## src/rtl/mux4_rr_sched.sv

```systemverilog
// Round-robin scheduler wrapped around an external 4:1 mux: arbitrates four sources,
// drives the mux select and buffers the selected word behind a valid/ready output.
module mux4_rr_sched #(
  parameter int N = 4
) (
  input  logic         clk,
  input  logic         rst_n,
  input  logic [3:0]   req,
  output logic [3:0]   ack,
  output logic [1:0]   sel,
  input  logic [N-1:0] mux_y,
  output logic [N-1:0] out_data,
  output logic         out_valid,
  input  logic         out_ready,
  output logic [1:0]   out_src
);

  typedef enum logic [1:0] {IDLE, SEL, CAP, HOLD} state_t;

  state_t       r_state;
  state_t       w_state_nxt;
  logic [1:0]   r_sel;
  logic [1:0]   r_last;
  logic [1:0]   r_src;
  logic [3:0]   r_ack;
  logic [N-1:0] r_data;
  logic         r_valid;

  logic [1:0]   w_grant;
  logic         w_any_req;
  logic         w_load_sel;
  logic         w_capture;
  logic         w_release;

  // Scan (last+1), (last+2), ... so the most recently served source ranks lowest.
  function automatic logic [1:0] rr_pick(input logic [3:0] rq, input logic [1:0] last);
    logic [1:0] idx;
    logic [1:0] pick;
    logic       found;
    pick  = last;
    found = 1'b0;
    for (int i = 1; i <= 4; i++) begin
      idx = last + 2'(i);
      if (!found && rq[idx]) begin
        pick  = idx;
        found = 1'b1;
      end
    end
    return pick;
  endfunction

  assign w_grant   = rr_pick(req, r_last);
  assign w_any_req = |req;

  always_comb begin
    w_state_nxt = r_state;
    w_load_sel  = 1'b0;
    w_capture   = 1'b0;
    w_release   = 1'b0;
    case (r_state)
      IDLE: begin
        if (w_any_req) begin
          w_load_sel  = 1'b1;
          w_state_nxt = SEL;
        end
      end
      SEL: begin
        // A source that withdrew while the mux settled forfeits its grant.
        if (req[r_sel]) begin
          w_capture   = 1'b1;
          w_state_nxt = CAP;
        end else begin
          w_state_nxt = IDLE;
        end
      end
      CAP: begin
        w_state_nxt = HOLD;
      end
      HOLD: begin
        if (out_ready) begin
          w_release = 1'b1;
          if (w_any_req) begin
            w_load_sel  = 1'b1;
            w_state_nxt = SEL;
          end else begin
            w_state_nxt = IDLE;
          end
        end
      end
      default: w_state_nxt = IDLE;
    endcase
  end

  always_ff @(posedge clk) begin
    if (!rst_n) begin
      r_state <= IDLE;
      r_sel   <= 2'd0;
      r_last  <= 2'd3;
      r_src   <= 2'd0;
      r_ack   <= 4'b0000;
      r_data  <= '0;
      r_valid <= 1'b0;
    end else begin
      r_state <= w_state_nxt;
      r_ack   <= w_capture ? (4'b0001 << r_sel) : 4'b0000;
      if (w_load_sel) begin
        r_sel <= w_grant;
      end
      if (w_capture) begin
        r_data  <= mux_y;
        r_src   <= r_sel;
        r_valid <= 1'b1;
        r_last  <= r_sel;
      end else if (w_release) begin
        r_valid <= 1'b0;
      end
    end
  end

  assign ack       = r_ack;
  assign sel       = r_sel;
  assign out_data  = r_data;
  assign out_valid = r_valid;
  assign out_src   = r_src;

endmodule

```

## config.mk

```make
export PLATFORM = asap7
export DESIGN_NAME = mux4_rr_sched
export DESIGN_NICKNAME = d
export VERILOG_FILES = /design/src/rtl/mux4_rr_sched.sv
export SDC_FILE = /design/constraint.sdc
export NUM_CORES = 1
export LEC_CHECK = 0
export BUFFER_PORTS_ARGS = -buffer_cell BUFx4_ASAP7_75t_R
export CAP_MARGIN = 30
export CORE_ASPECT_RATIO = 0.9
export CORE_MARGIN = 0.5
export CORE_UTILIZATION = 40
export CORNER = TC
export DETAILED_ROUTE_END_ITERATION = 16
export PLACE_DENSITY = 0.61
export SLEW_MARGIN = 20
export SYNTH_ARGS = -nofsm -noshare
export SYNTH_HDL_FRONTEND = slang
export SYNTH_SLANG_ARGS = --single-unit
```

## constraint.sdc

```tcl
# times in ps, capacitances in fF
create_clock -name clk -period 305 [get_ports clk]
set_input_delay 45.75 -clock clk [delete_from_list [all_inputs] [get_ports clk]]
set_output_delay 45.75 -clock clk [all_outputs]
set_load 2 [all_outputs]
```

==> impl_results.md, run 1 <==
- Clock Pin Slew Worst Setup and Hold Paths: just under 30 ps
- Maximum frequency from static timing analysis: 3950 MHz
- Clk root buf: BUFx2
- Kind of end point of the critical path: primary output
- First-pass GRT wire length: ~330 um
- Maxcap violations: 0
- Starting Density: 0.412
- Area Growth Syn to Fin: 26.5%
- Worst-margin pin slew: around 65 ps
- Cell Rows: 19
- Area contributors post-synth: DFFHQNx1 41%, OA211x2 9.6%, INVx1 7.2%, OR4x1 5.9%, NAND2x1 5.0%
- Finish-stage setup viols: 0
- Internal cell power: around 120 uW
- Cells along the critical path: INVx1 > BUFx4
- DRC errors left: 0
- Vertical die dimension: about 6.2 um
- Antenna violation net count after detailed routing: 0
- TritonCTS Buffers: 3
- Classification of the worst setup path: register to primary output
- Sum of buffers and inverters on the critical path: 2
- Post-synthesis instance area: around 12 um2
- Die X-Extent: 6.82 um
- Outcome: finished clean
- Share of cells above drive strength 1: 0.433
- Setup ws final: between 50 and 60 ps
- Power per standard cell area: around 12000 nW/um2
- Data required time of the worst path: roughly 260 ps
- Sequential area share after synthesis: 0.406
- Portion of the clock cycle consumed by the worst path in the final layout: 0.830
- Leak: between 10 and 15 nW
- Worst slew margin relative to its limit: 0.798
- Post-CTS Setup Repair Bufs: 0
- Iteration-0 DRC Markers: 35
- # clock sinks: 17
- Syn nets: roughly 110
- Fillcell total: between 150 and 200
- Critical path fanouts, max: 7
- Insertion delay to the later sink of the worst-skew pair: approximately 45 ps
- Core Region: slightly below 30 um2
- Count of input and output buffers: 23
- Worst hold margin: around 35 ps
- Number of optimization iterations in the first detailed-route pass: 2
- Final HPWL from detailed placement: ~150 um
- Setup TNS: 0 ps
- Yosys warns: 1
- Hold buffer count at cts: 0
- Seq pwr share: 0.480
- Most frequent cells in the layout: 23 x BUFx4, 20 x INVx1, 17 x DFFHQNx1, 10 x OA211x2
- Clk pwr share: 0.188
- CTS tree: done
- Count of cells resized by post-cts repair: 0
- Syn avg cell area: approximately 0.13 um2
- Worst hold path class: input pin to register
- Depth of the CTS H-tree: 1
- Switch share: 0.313
- Overflow left after global routing: 0
- Pre-CTS setup slack: about 77 ps
- CP max stage cell: DFFHQNx1
- Leading area contributor after synthesis: DFFHQNx1
- Cells after synthesis: 97
- Final #Nets: between 100 and 150
- Distinct cells, synth: 22
- Total net switching power: 56.3 uW
- I/O Pins: 24
- Final setup skew: ~3.6 ps
- Worst supply voltage drop on vdd: between 5 and 6 mV
- Count of antenna diodes in the layout: 0
- Cell class contributing the biggest share of worst-path delay: flip-flops
- Global router's overall resource usage: 0.0642
- Routed wire length per instance: ~1.3 um
- Stage delay of the slowest cell on the critical path: between 80 and 90 ps
- Portion of synthesized cell area occupied by the leading cell type: 0.406
- CP Data Arrival Time: around 210 ps
- Routed via count divided by cell count: 5.41
- Setup repair after global routing missed its margin: no
- Final Hold Vio Count: 0
- Setup crit start kind: register
- Number of synthesized register bits: 17
- Vias: ~860
- Maximum number of pins on one net before global-route repair: 17
- Final count of pins violating max slew: 0
- Final min period: around 250 ps
- Vias in the first global route: between 700 and 800
- Part of the power in combinational logic: 0.332
- Detailed-route wire length: around 200 um
- Placer's final routability congestion estimate: 0.486
- Die outline area: about 43 um2
- Maximum clock insertion buffer count: 2
- Most common cell after layout, fill and taps aside: BUFx4
## final timing paths
| check | startpoint | to | slack, ps | depth (start not counted) |
|---|---|---|---|---|
| max | sel[0] | sel[0] | 52 | 2 |
| min | rst_n | r_state[0] | 35 | 2 |
| max reg2reg | sel[0] | ack[3] | 76 | 4 |
| min reg2reg | out_src[1] | out_src[1] | 69 | 3 |
## layer usage
layer	global-route usage	up-vias	routed length, um
M6	0	0	0
M5	0.0255	0	8
M7	0	-	0
M3	0.115	40	89
M2	0.153	426	89
M4	0.0261	17	12
M1	-	372	-
## Yosys cell counts
cell type   n
OA21x2      5
OAI21x1     2
AO221x1     1
NAND2x2     1
AND3x1      1
DFFHQNx1   17
AO32x1      1
OR4x2       1
INVx1      20
NOR3x2      1
OA211x2    10
BUFx2       1
AO21x1      4
NOR2x1      4
OR3x1       2
INVx2       1
BUFx6f      3
OR5x1       1
OR4x1       7
OAI22x1     1
NAND2x1     7
AND2x2      6
## worst reg2reg max path, delay by kind of cell, from the launching register on
kind               cells  stage delay (ps)
and+or+nand+nor        3               85
AOI/OAI and AO/OA      1               50
DFF                    1               82
## power by group through the flow
stage / Clock, mW / Combinational (mW) / Sequential (mW)
after detailed placement: 0 / 0.0599 / 0.0894
after global routing: 0.0364 / 0.0628 / 0.0870
after CTS: 0.0346 / 0.0602 / 0.0864
after floorplan: 0 / 0.0487 / 0.0874
final: 0.0338 / 0.0596 / 0.0864
after global placement: 0 / 0.0598 / 0.0894
## per-stage QoR
stage / util / std cells / power, mW / area [um2]
after floorplan: - / 97 / 0.136 / 12.2
after global placement: 0.511 / 154 / 0.149 / 15.1
after detailed placement: 0.511 / 154 / 0.149 / 15.1
after CTS: 0.521 / 158 / 0.181 / 15.4
after global routing: 0.521 / 158 / 0.186 / 15.4
final: 0.521 / 158 / 0.180 / 15.4
## layout make-up
type,instances,area [um2],share of cell area
multi-input combinational,55,5.80,0.376
sequential,17,4.96,0.321
timing repair buffer,23,2.35,0.152
tap,38,1.11,0.0718
inverter,21,0.933,0.0604
clock buffer,4,0.292,0.0189
## cells by family (layout without fill, tap and decap cells)
kind of cell,Yosys count,in the layout,share of synthesized area
AOI/OAI and AO/OA,24,24,0.219
buffers and inverters,25,48,0.118
DFF,17,17,0.406
and+or+nand+nor,31,31,0.257
## state kept, by name, summed over array words and instances (netlist names)
name / flops
ack: 4
out_data: 4
out_src: 2
r_last: 2
r_state: 2
sel: 2
out_valid: 1
(Power assumes the default switching activity.)
==> inputs of run 2 (changes only) <==
--- a/config.mk
+++ b/config.mk
@@ -5,6 +5,7 @@
 export SDC_FILE = /design/constraint.sdc
 export NUM_CORES = 1
 export LEC_CHECK = 0
+export ABC_AREA = 1
 export BUFFER_PORTS_ARGS = -buffer_cell BUFx4_ASAP7_75t_R
 export CAP_MARGIN = 30
 export CORE_ASPECT_RATIO = 0.9
@@ -12,7 +13,7 @@
 export CORE_UTILIZATION = 40
 export CORNER = TC
 export DETAILED_ROUTE_END_ITERATION = 16
-export PLACE_DENSITY = 0.61
+export PLACE_DENSITY = 0.6
 export SLEW_MARGIN = 20
 export SYNTH_ARGS = -nofsm -noshare
 export SYNTH_HDL_FRONTEND = slang
==> constraint.sdc (replaced) <==
# times in ps, capacitances in fF
create_clock -name clk -period 250 [get_ports clk]
set_input_delay 37.5 -clock clk [delete_from_list [all_inputs] [get_ports clk]]
set_output_delay 37.5 -clock clk [all_outputs]
set_load 2 [all_outputs]
==> run 2 against run 1 <==
Net effect: cell count up 22%; non-clock buffer count is 4 higher; via count increased by 13%; wire length rose by 18%; setup slack got worse by 24 ps; sequential power increased by 20%.
==> impl_results.md, run 2 <==
- Maximum number of pins on one net before global-route repair: 14
- Utilization of the core after routing: 0.512
- Top cells by count, synth: 24 x INVx1, 23 x NOR2x1, 17 x DFFHQNx1
- Overflow left after global routing: 0
- Syn nets: 134
- Post-CTS Setup Repair Bufs: 0
- Maxcap violations: 0
- DRC errors left: 0
- Worst hold margin: ~17 ps
- Depth of the CTS H-tree: 1
- Finish-stage setup viols: 0
- Maximum clock insertion buffer count: 2
- Most common cell after layout, fill and taps aside: INVx1
- Count of input and output buffers: 23
- Die outline area: roughly 49 um2
- Post-synthesis instance area: ~15 um2
- I/O Pins: 24
- Data required time of the worst path: between 200 and 300 ps
- Insertion delay to the later sink of the worst-skew pair: roughly 45 ps
- Starting Density: 0.410
- Worst supply voltage drop on vdd: between 2 and 3 mV
- Yosys warns: 1
- Setup TNS: 0 ps
- Fillcell total: ~190
- First-pass GRT wire length: 413 um
- Worst hold path class: input pin to register
- Clock Pin Slew Worst Setup and Hold Paths: between 30 and 40 ps
- CTS tree: done
- Count of cells resized by post-cts repair: 0
- Number of optimization iterations in the first detailed-route pass: 2
- Worst-margin pin slew: 82.9 ps
- Area Growth Syn to Fin: 25.0%
- Hold buffer count at cts: 0
- Vias: between 900 and 1k
- Core Region: about 36 um2
- Count of antenna diodes in the layout: 0
- Number of synthesized register bits: 17
- TritonCTS Buffers: 3
- Syn avg cell area: roughly 0.12 um2
- Setup repair after global routing missed its margin: no
- Vertical die dimension: 6.72 um
- Share of cells above drive strength 1: 0.273
- Classification of the worst setup path: register to register
- Placer's final routability congestion estimate: 0.502
- Antenna violation net count after detailed routing: 0
- Detailed-route wire length: approximately 240 um
- Distinct cells, synth: 19
- Routed via count divided by cell count: roughly 5
- Kind of end point of the critical path: register
- Setup crit start kind: register
- Portion of synthesized cell area occupied by the leading cell type: 0.341
- Dominant synthesized flop cell: DFFHQNx1
- Vias in the first global route: between 900 and 1k
- Power per standard cell area: 13600 nW/um2
- Maximum frequency from static timing analysis: 4510 MHz
- # clock sinks: 17
- Most frequently used cell type in the post-synthesis netlist: INVx1
- Sequential area share after synthesis: 0.341
- Iteration-0 DRC Markers: 10
- Die X-Extent: 7.36 um
- Worst hold path cell count: 3
- Async S/R FF share, synth: 0
- Most frequent cells in the layout: 24 x INVx1, 23 x NOR2x1, 23 x BUFx4, 17 x DFFHQNx1, 16 x NAND2x1
- Clk root buf: BUFx2
- Final setup skew: slightly below 4 ps
- Final HPWL from detailed placement: between 150 and 200 um
- Cells after synthesis: roughly 120
- Area contributors post-synth: DFFHQNx1 34%, NOR2x1 14%, NAND2x1 9.6%, OAI21x1 8.0%, INVx1 7.2%
- CP Data Arrival Time: ~250 ps
- Final count of pins violating max slew: 0
- Final Hold Vio Count: 0
- Final min period: around 220 ps
- Global router's overall resource usage: 0.0693
- Routed wire length per instance: ~1.2 um
- Cell Rows: 21
- Final #Nets: between 150 and 200
- Leak: ~16 nW
- Cell depth of the worst flop-to-flop path: 7
- Portion of the clock cycle consumed by the worst path in the final layout: 0.887
- Critical path fanouts, max: 9
- Worst slew margin relative to its limit: 0.741
- Outcome: finished clean
- Leading area contributor after synthesis: DFFHQNx1
==> run 2: cell types whose count changed in the layout (fill, tap and decap cells not counted), moves of 2 or more <==
| cell | delta |
|---|---|
| OAI21x1 | +8 |
| BUFx3 | +3 |
| AND2x2 | -2 |
| NOR2x1 | +19 |
| INVx1 | +4 |
| NAND2x1 | +9 |
| AOI21x1 | +7 |
| NOR2x2 | +2 |
| NAND3x1 | +4 |
| OA21x2 | -3 |
| OA211x2 | -10 |
| OR4x1 | -7 |
==> run 2: metrics by stage <==
step	instance area [um2]	worst slack [ps]	power (mW)	instances
2_1_floorplan	14.6	39.0	0.191	123
3_3_place_gp	17.9	30.4	0.211	188
3_5_place_dp	17.9	27.4	0.211	188
4_1_cts	18.2	24.7	0.251	192
5_1_grt	18.2	14.8	0.259	192
6_report	18.2	28.2	0.248	192
==> run 2: routing by layer <==
metal	vias up	routed length [um]	track usage
M7	-	0	0
M6	0	0	0
M5	0	7	0.0199
M4	12	17	0.0339
M3	38	113	0.137
M2	493	97	0.149
M1	424	-	-
==> run 2: worst paths after layout <==
path | slack [ps] | endpoint | start
worst max register to register | 28 | r_last[0] | sel[0]
worst min-delay path | 17 | out_data[2] | mux_y[2]
worst max-delay path | 28 | r_last[0] | sel[0]
worst min register to register | 68 | out_data[3] | out_data[3]
==> run 2: final cells by class <==
cell class | instances | area, um2 | area share
clock buffer | 4 | 0.292 | 0.0160
inverter | 26 | 1.33 | 0.0729
multi-input combinational | 76 | 7.64 | 0.420
sequential | 17 | 4.96 | 0.272
tap | 42 | 1.22 | 0.0673
timing repair buffer | 27 | 2.76 | 0.151
==> run 2: where the power goes <==
group          switching (mW)  leakage (nW)  total, mW  internal [mW]
combinational          0.0588          11.7      0.103         0.0442
sequential            0.00769          3.78      0.104         0.0963
clock                  0.0250         0.273     0.0413         0.0163
==> run 2: cell families (layout without fill, tap and decap cells) <==
kind of cell | after synthesis | in the layout | synth area share
AO/OA/AOI/OAI | 24 | 24 | 0.184
flip-flops | 17 | 17 | 0.341
AND/OR/NAND/NOR | 52 | 52 | 0.341
buffers and inverters | 30 | 57 | 0.134
==> run 2: worst max-delay path, stage by stage (launching register included) <==
cell      delay, ps
DFFHQNx1         58
BUFx6f           29
INVx11           12
NOR2x2           11
NOR2x1           13
OAI21x1          43
NAND2x1          21
NAND3x1          19
==> inputs of run 3 (changes only) <==
--- a/config.mk
+++ b/config.mk
@@ -6,14 +6,14 @@
 export NUM_CORES = 1
 export LEC_CHECK = 0
 export ABC_AREA = 1
-export BUFFER_PORTS_ARGS = -buffer_cell BUFx4_ASAP7_75t_R
 export CAP_MARGIN = 30
 export CORE_ASPECT_RATIO = 0.9
 export CORE_MARGIN = 0.5
 export CORE_UTILIZATION = 40
 export CORNER = TC
 export DETAILED_ROUTE_END_ITERATION = 16
-export PLACE_DENSITY = 0.6
+export DONT_BUFFER_PORTS = 1
+export PLACE_DENSITY = 0.54
 export SLEW_MARGIN = 20
 export SYNTH_ARGS = -nofsm -noshare
 export SYNTH_HDL_FRONTEND = slang
==> run 3 against run 2 <==
Net effect: cell area down 11%; wire length decreased by 1.7%; highest routed layer unchanged; via count fell by 6.3%; flip-flop and latch count stayed put; fmax shrank 2.2%; die area did not move.
==> impl_results.md, run 3 (synthesis gave the netlist of run 2 again) <==
- Outcome: finished clean
- Insertion delay to the later sink of the worst-skew pair: between 40 and 50 ps
- Area Growth Syn to Fin: 11.3%
- Worst slew margin relative to its limit: 0.727
- Stage delay of the slowest cell on the critical path: between 50 and 60 ps
- Reg-to-reg startpoint: sel[0]
- Hold_sp: rst_n
- Worst hold path class: input pin to register
- First-pass GRT wire length: about 380 um
- DRC errors left: 0
- Power per standard cell area: between 10000 and 15000 nW/um2
- # clock sinks: 17
- Pre-CTS setup slack: approximately 21 ps
- Routed wire length per instance: roughly 1.3 um
- Detailed-route wire length: around 230 um
- Count of cells resized by post-cts repair: 0
- Utilization of the core after routing: 0.456
- Post-route cell area: about 16 um2
- Most frequent cells in the layout: 24 x INVx1, 23 x NOR2x1, 17 x DFFHQNx1, 16 x NAND2x1
- Cell Rows: 21
- Leak: around 12 nW
- Worst hold margin: between 2 and 2.5 ps
- Core Region: about 36 um2
- Setup crit start kind: register
- Finish-stage setup viols: 0
- Vias in the first global route: between 800 and 900
- Final min period: around 230 ps
- Setup ws final: 23.3 ps
- Count of antenna diodes in the layout: 0
- Critical path fanouts, max: 10
- Count of input and output buffers: 0
- Cell class contributing the biggest share of worst-path delay: buffers and inverters
- Maximum clock insertion buffer count: 2
- CP dominant cell by count: NAND2x1
- Final Hold Vio Count: 0
- Maximum number of pins on one net before global-route repair: 11
- Final setup skew: 2.96 ps
- Area occupied by multi-input gates: 7.64 um2
- Number of optimization iterations in the first detailed-route pass: 2
- Global router's overall resource usage: 0.0665
- Die outline area: about 49 um2
- Die X-Extent: 7.36 um
- Clock Pin Slew Worst Setup and Hold Paths: around 30 ps
- TritonCTS Buffers: 3
- Depth of the CTS H-tree: 1
- Fillcell total: just over 200
- Post-CTS Setup Repair Bufs: 0
- Vertical die dimension: between 6 and 7 um
- Maximum frequency from static timing analysis: ~4400 MHz
- Setup repair after global routing missed its margin: no
- Sum of buffers and inverters on the critical path: 3
- Cells along the critical path: BUFx6f > INVx11 > NAND2x1 > NAND2x1 > AOI21x1 > BUFx3 > NAND2x1 > NAND3x1
- Final count of pins violating max slew: 0
- Routed via count divided by cell count: approximately 5.2
- Portion of the clock cycle consumed by the worst path in the final layout: 0.907
- Share of cells above drive strength 1: 0.174
- Clk root buf: BUFx2
- Cells after DPL: about 160
- CTS tree: done
- Overall power consumption: between 200 and 250 uW
- I/O Pins: 24
- Standard cell area after detailed placement: approximately 15 um2
- Antenna violation net count after detailed routing: 0
- Worst supply voltage drop on vdd: around 3.5 mV
- Register cell area after layout: ~5 um2
- CP Data Arrival Time: roughly 260 ps
- Data required time of the worst path: 283 ps
- Count of non-filler cells in the finished layout: between 150 and 200
- Most common cell after layout, fill and taps aside: INVx1
- Final HPWL from detailed placement: between 150 and 200 um
- Startpoint of the most critical setup path: sel[0]
- Vias: around 900
- CP max stage cell: DFFHQNx1
- Overflow left after global routing: 0
- Classification of the worst setup path: register to register
- Iteration-0 DRC Markers: 24
- Kind of end point of the critical path: register
- Placer's final routability congestion estimate: slightly below 0.5
- Final #Nets: about 140
- Setup TNS: 0 ps
- Worst-margin pin slew: between 80 and 90 ps
- Starting Density: 0.410
- Maxcap violations: 0
## run 3: cell count changes in the layout (fill, tap and decap cells not counted)
cell,previous run,this run
BUFx4,23,0
BUFx2,4,10
BUFx3,3,2
## run 3: final cells by class
class                   instances  share of cell area
repair buffers                  9              0.0468
multi-input cells              76               0.472
clock buffers                   4              0.0180
flip-flops and latches         17               0.306
inverters                      26              0.0819
well taps                      42              0.0756
## run 3: timing repair
| item | 4_1_cts | 5_1_grt |
|---|---|---|
| hold endpoints to repair | 10 | 0 |
| setup endpoints to repair | 0 | 0 |
| hold buffers | 6 | 0 |
## run 3: where the power goes
part / switching [mW] / leakage [nW] / internal [mW]
clock network: 0.0250 / 0.273 / 0.0163
registers: 0.00825 / 3.78 / 0.0963
logic: 0.0541 / 8.17 / 0.0319
total: 0.0873 / 12.2 / 0.145
## run 3: final timing paths
| check | slack, ps | cells after the start | end |
|---|---|---|---|
| min | 2 | 2 | ack[2] |
| max | 23 | 8 | r_last[0] |
| min reg2reg | 75 | 2 | ack[3] |
| max reg2reg | 23 | 8 | r_last[0] |
## run 3: metal layers
layer	part of all wire	routed length [um]	global-route usage
M6	0	0	0
M5	0.030	7	0.0237
M2	0.40	92	0.144
M7	0	0	0
M4	0.10	23	0.0232
M3	0.46	106	0.135
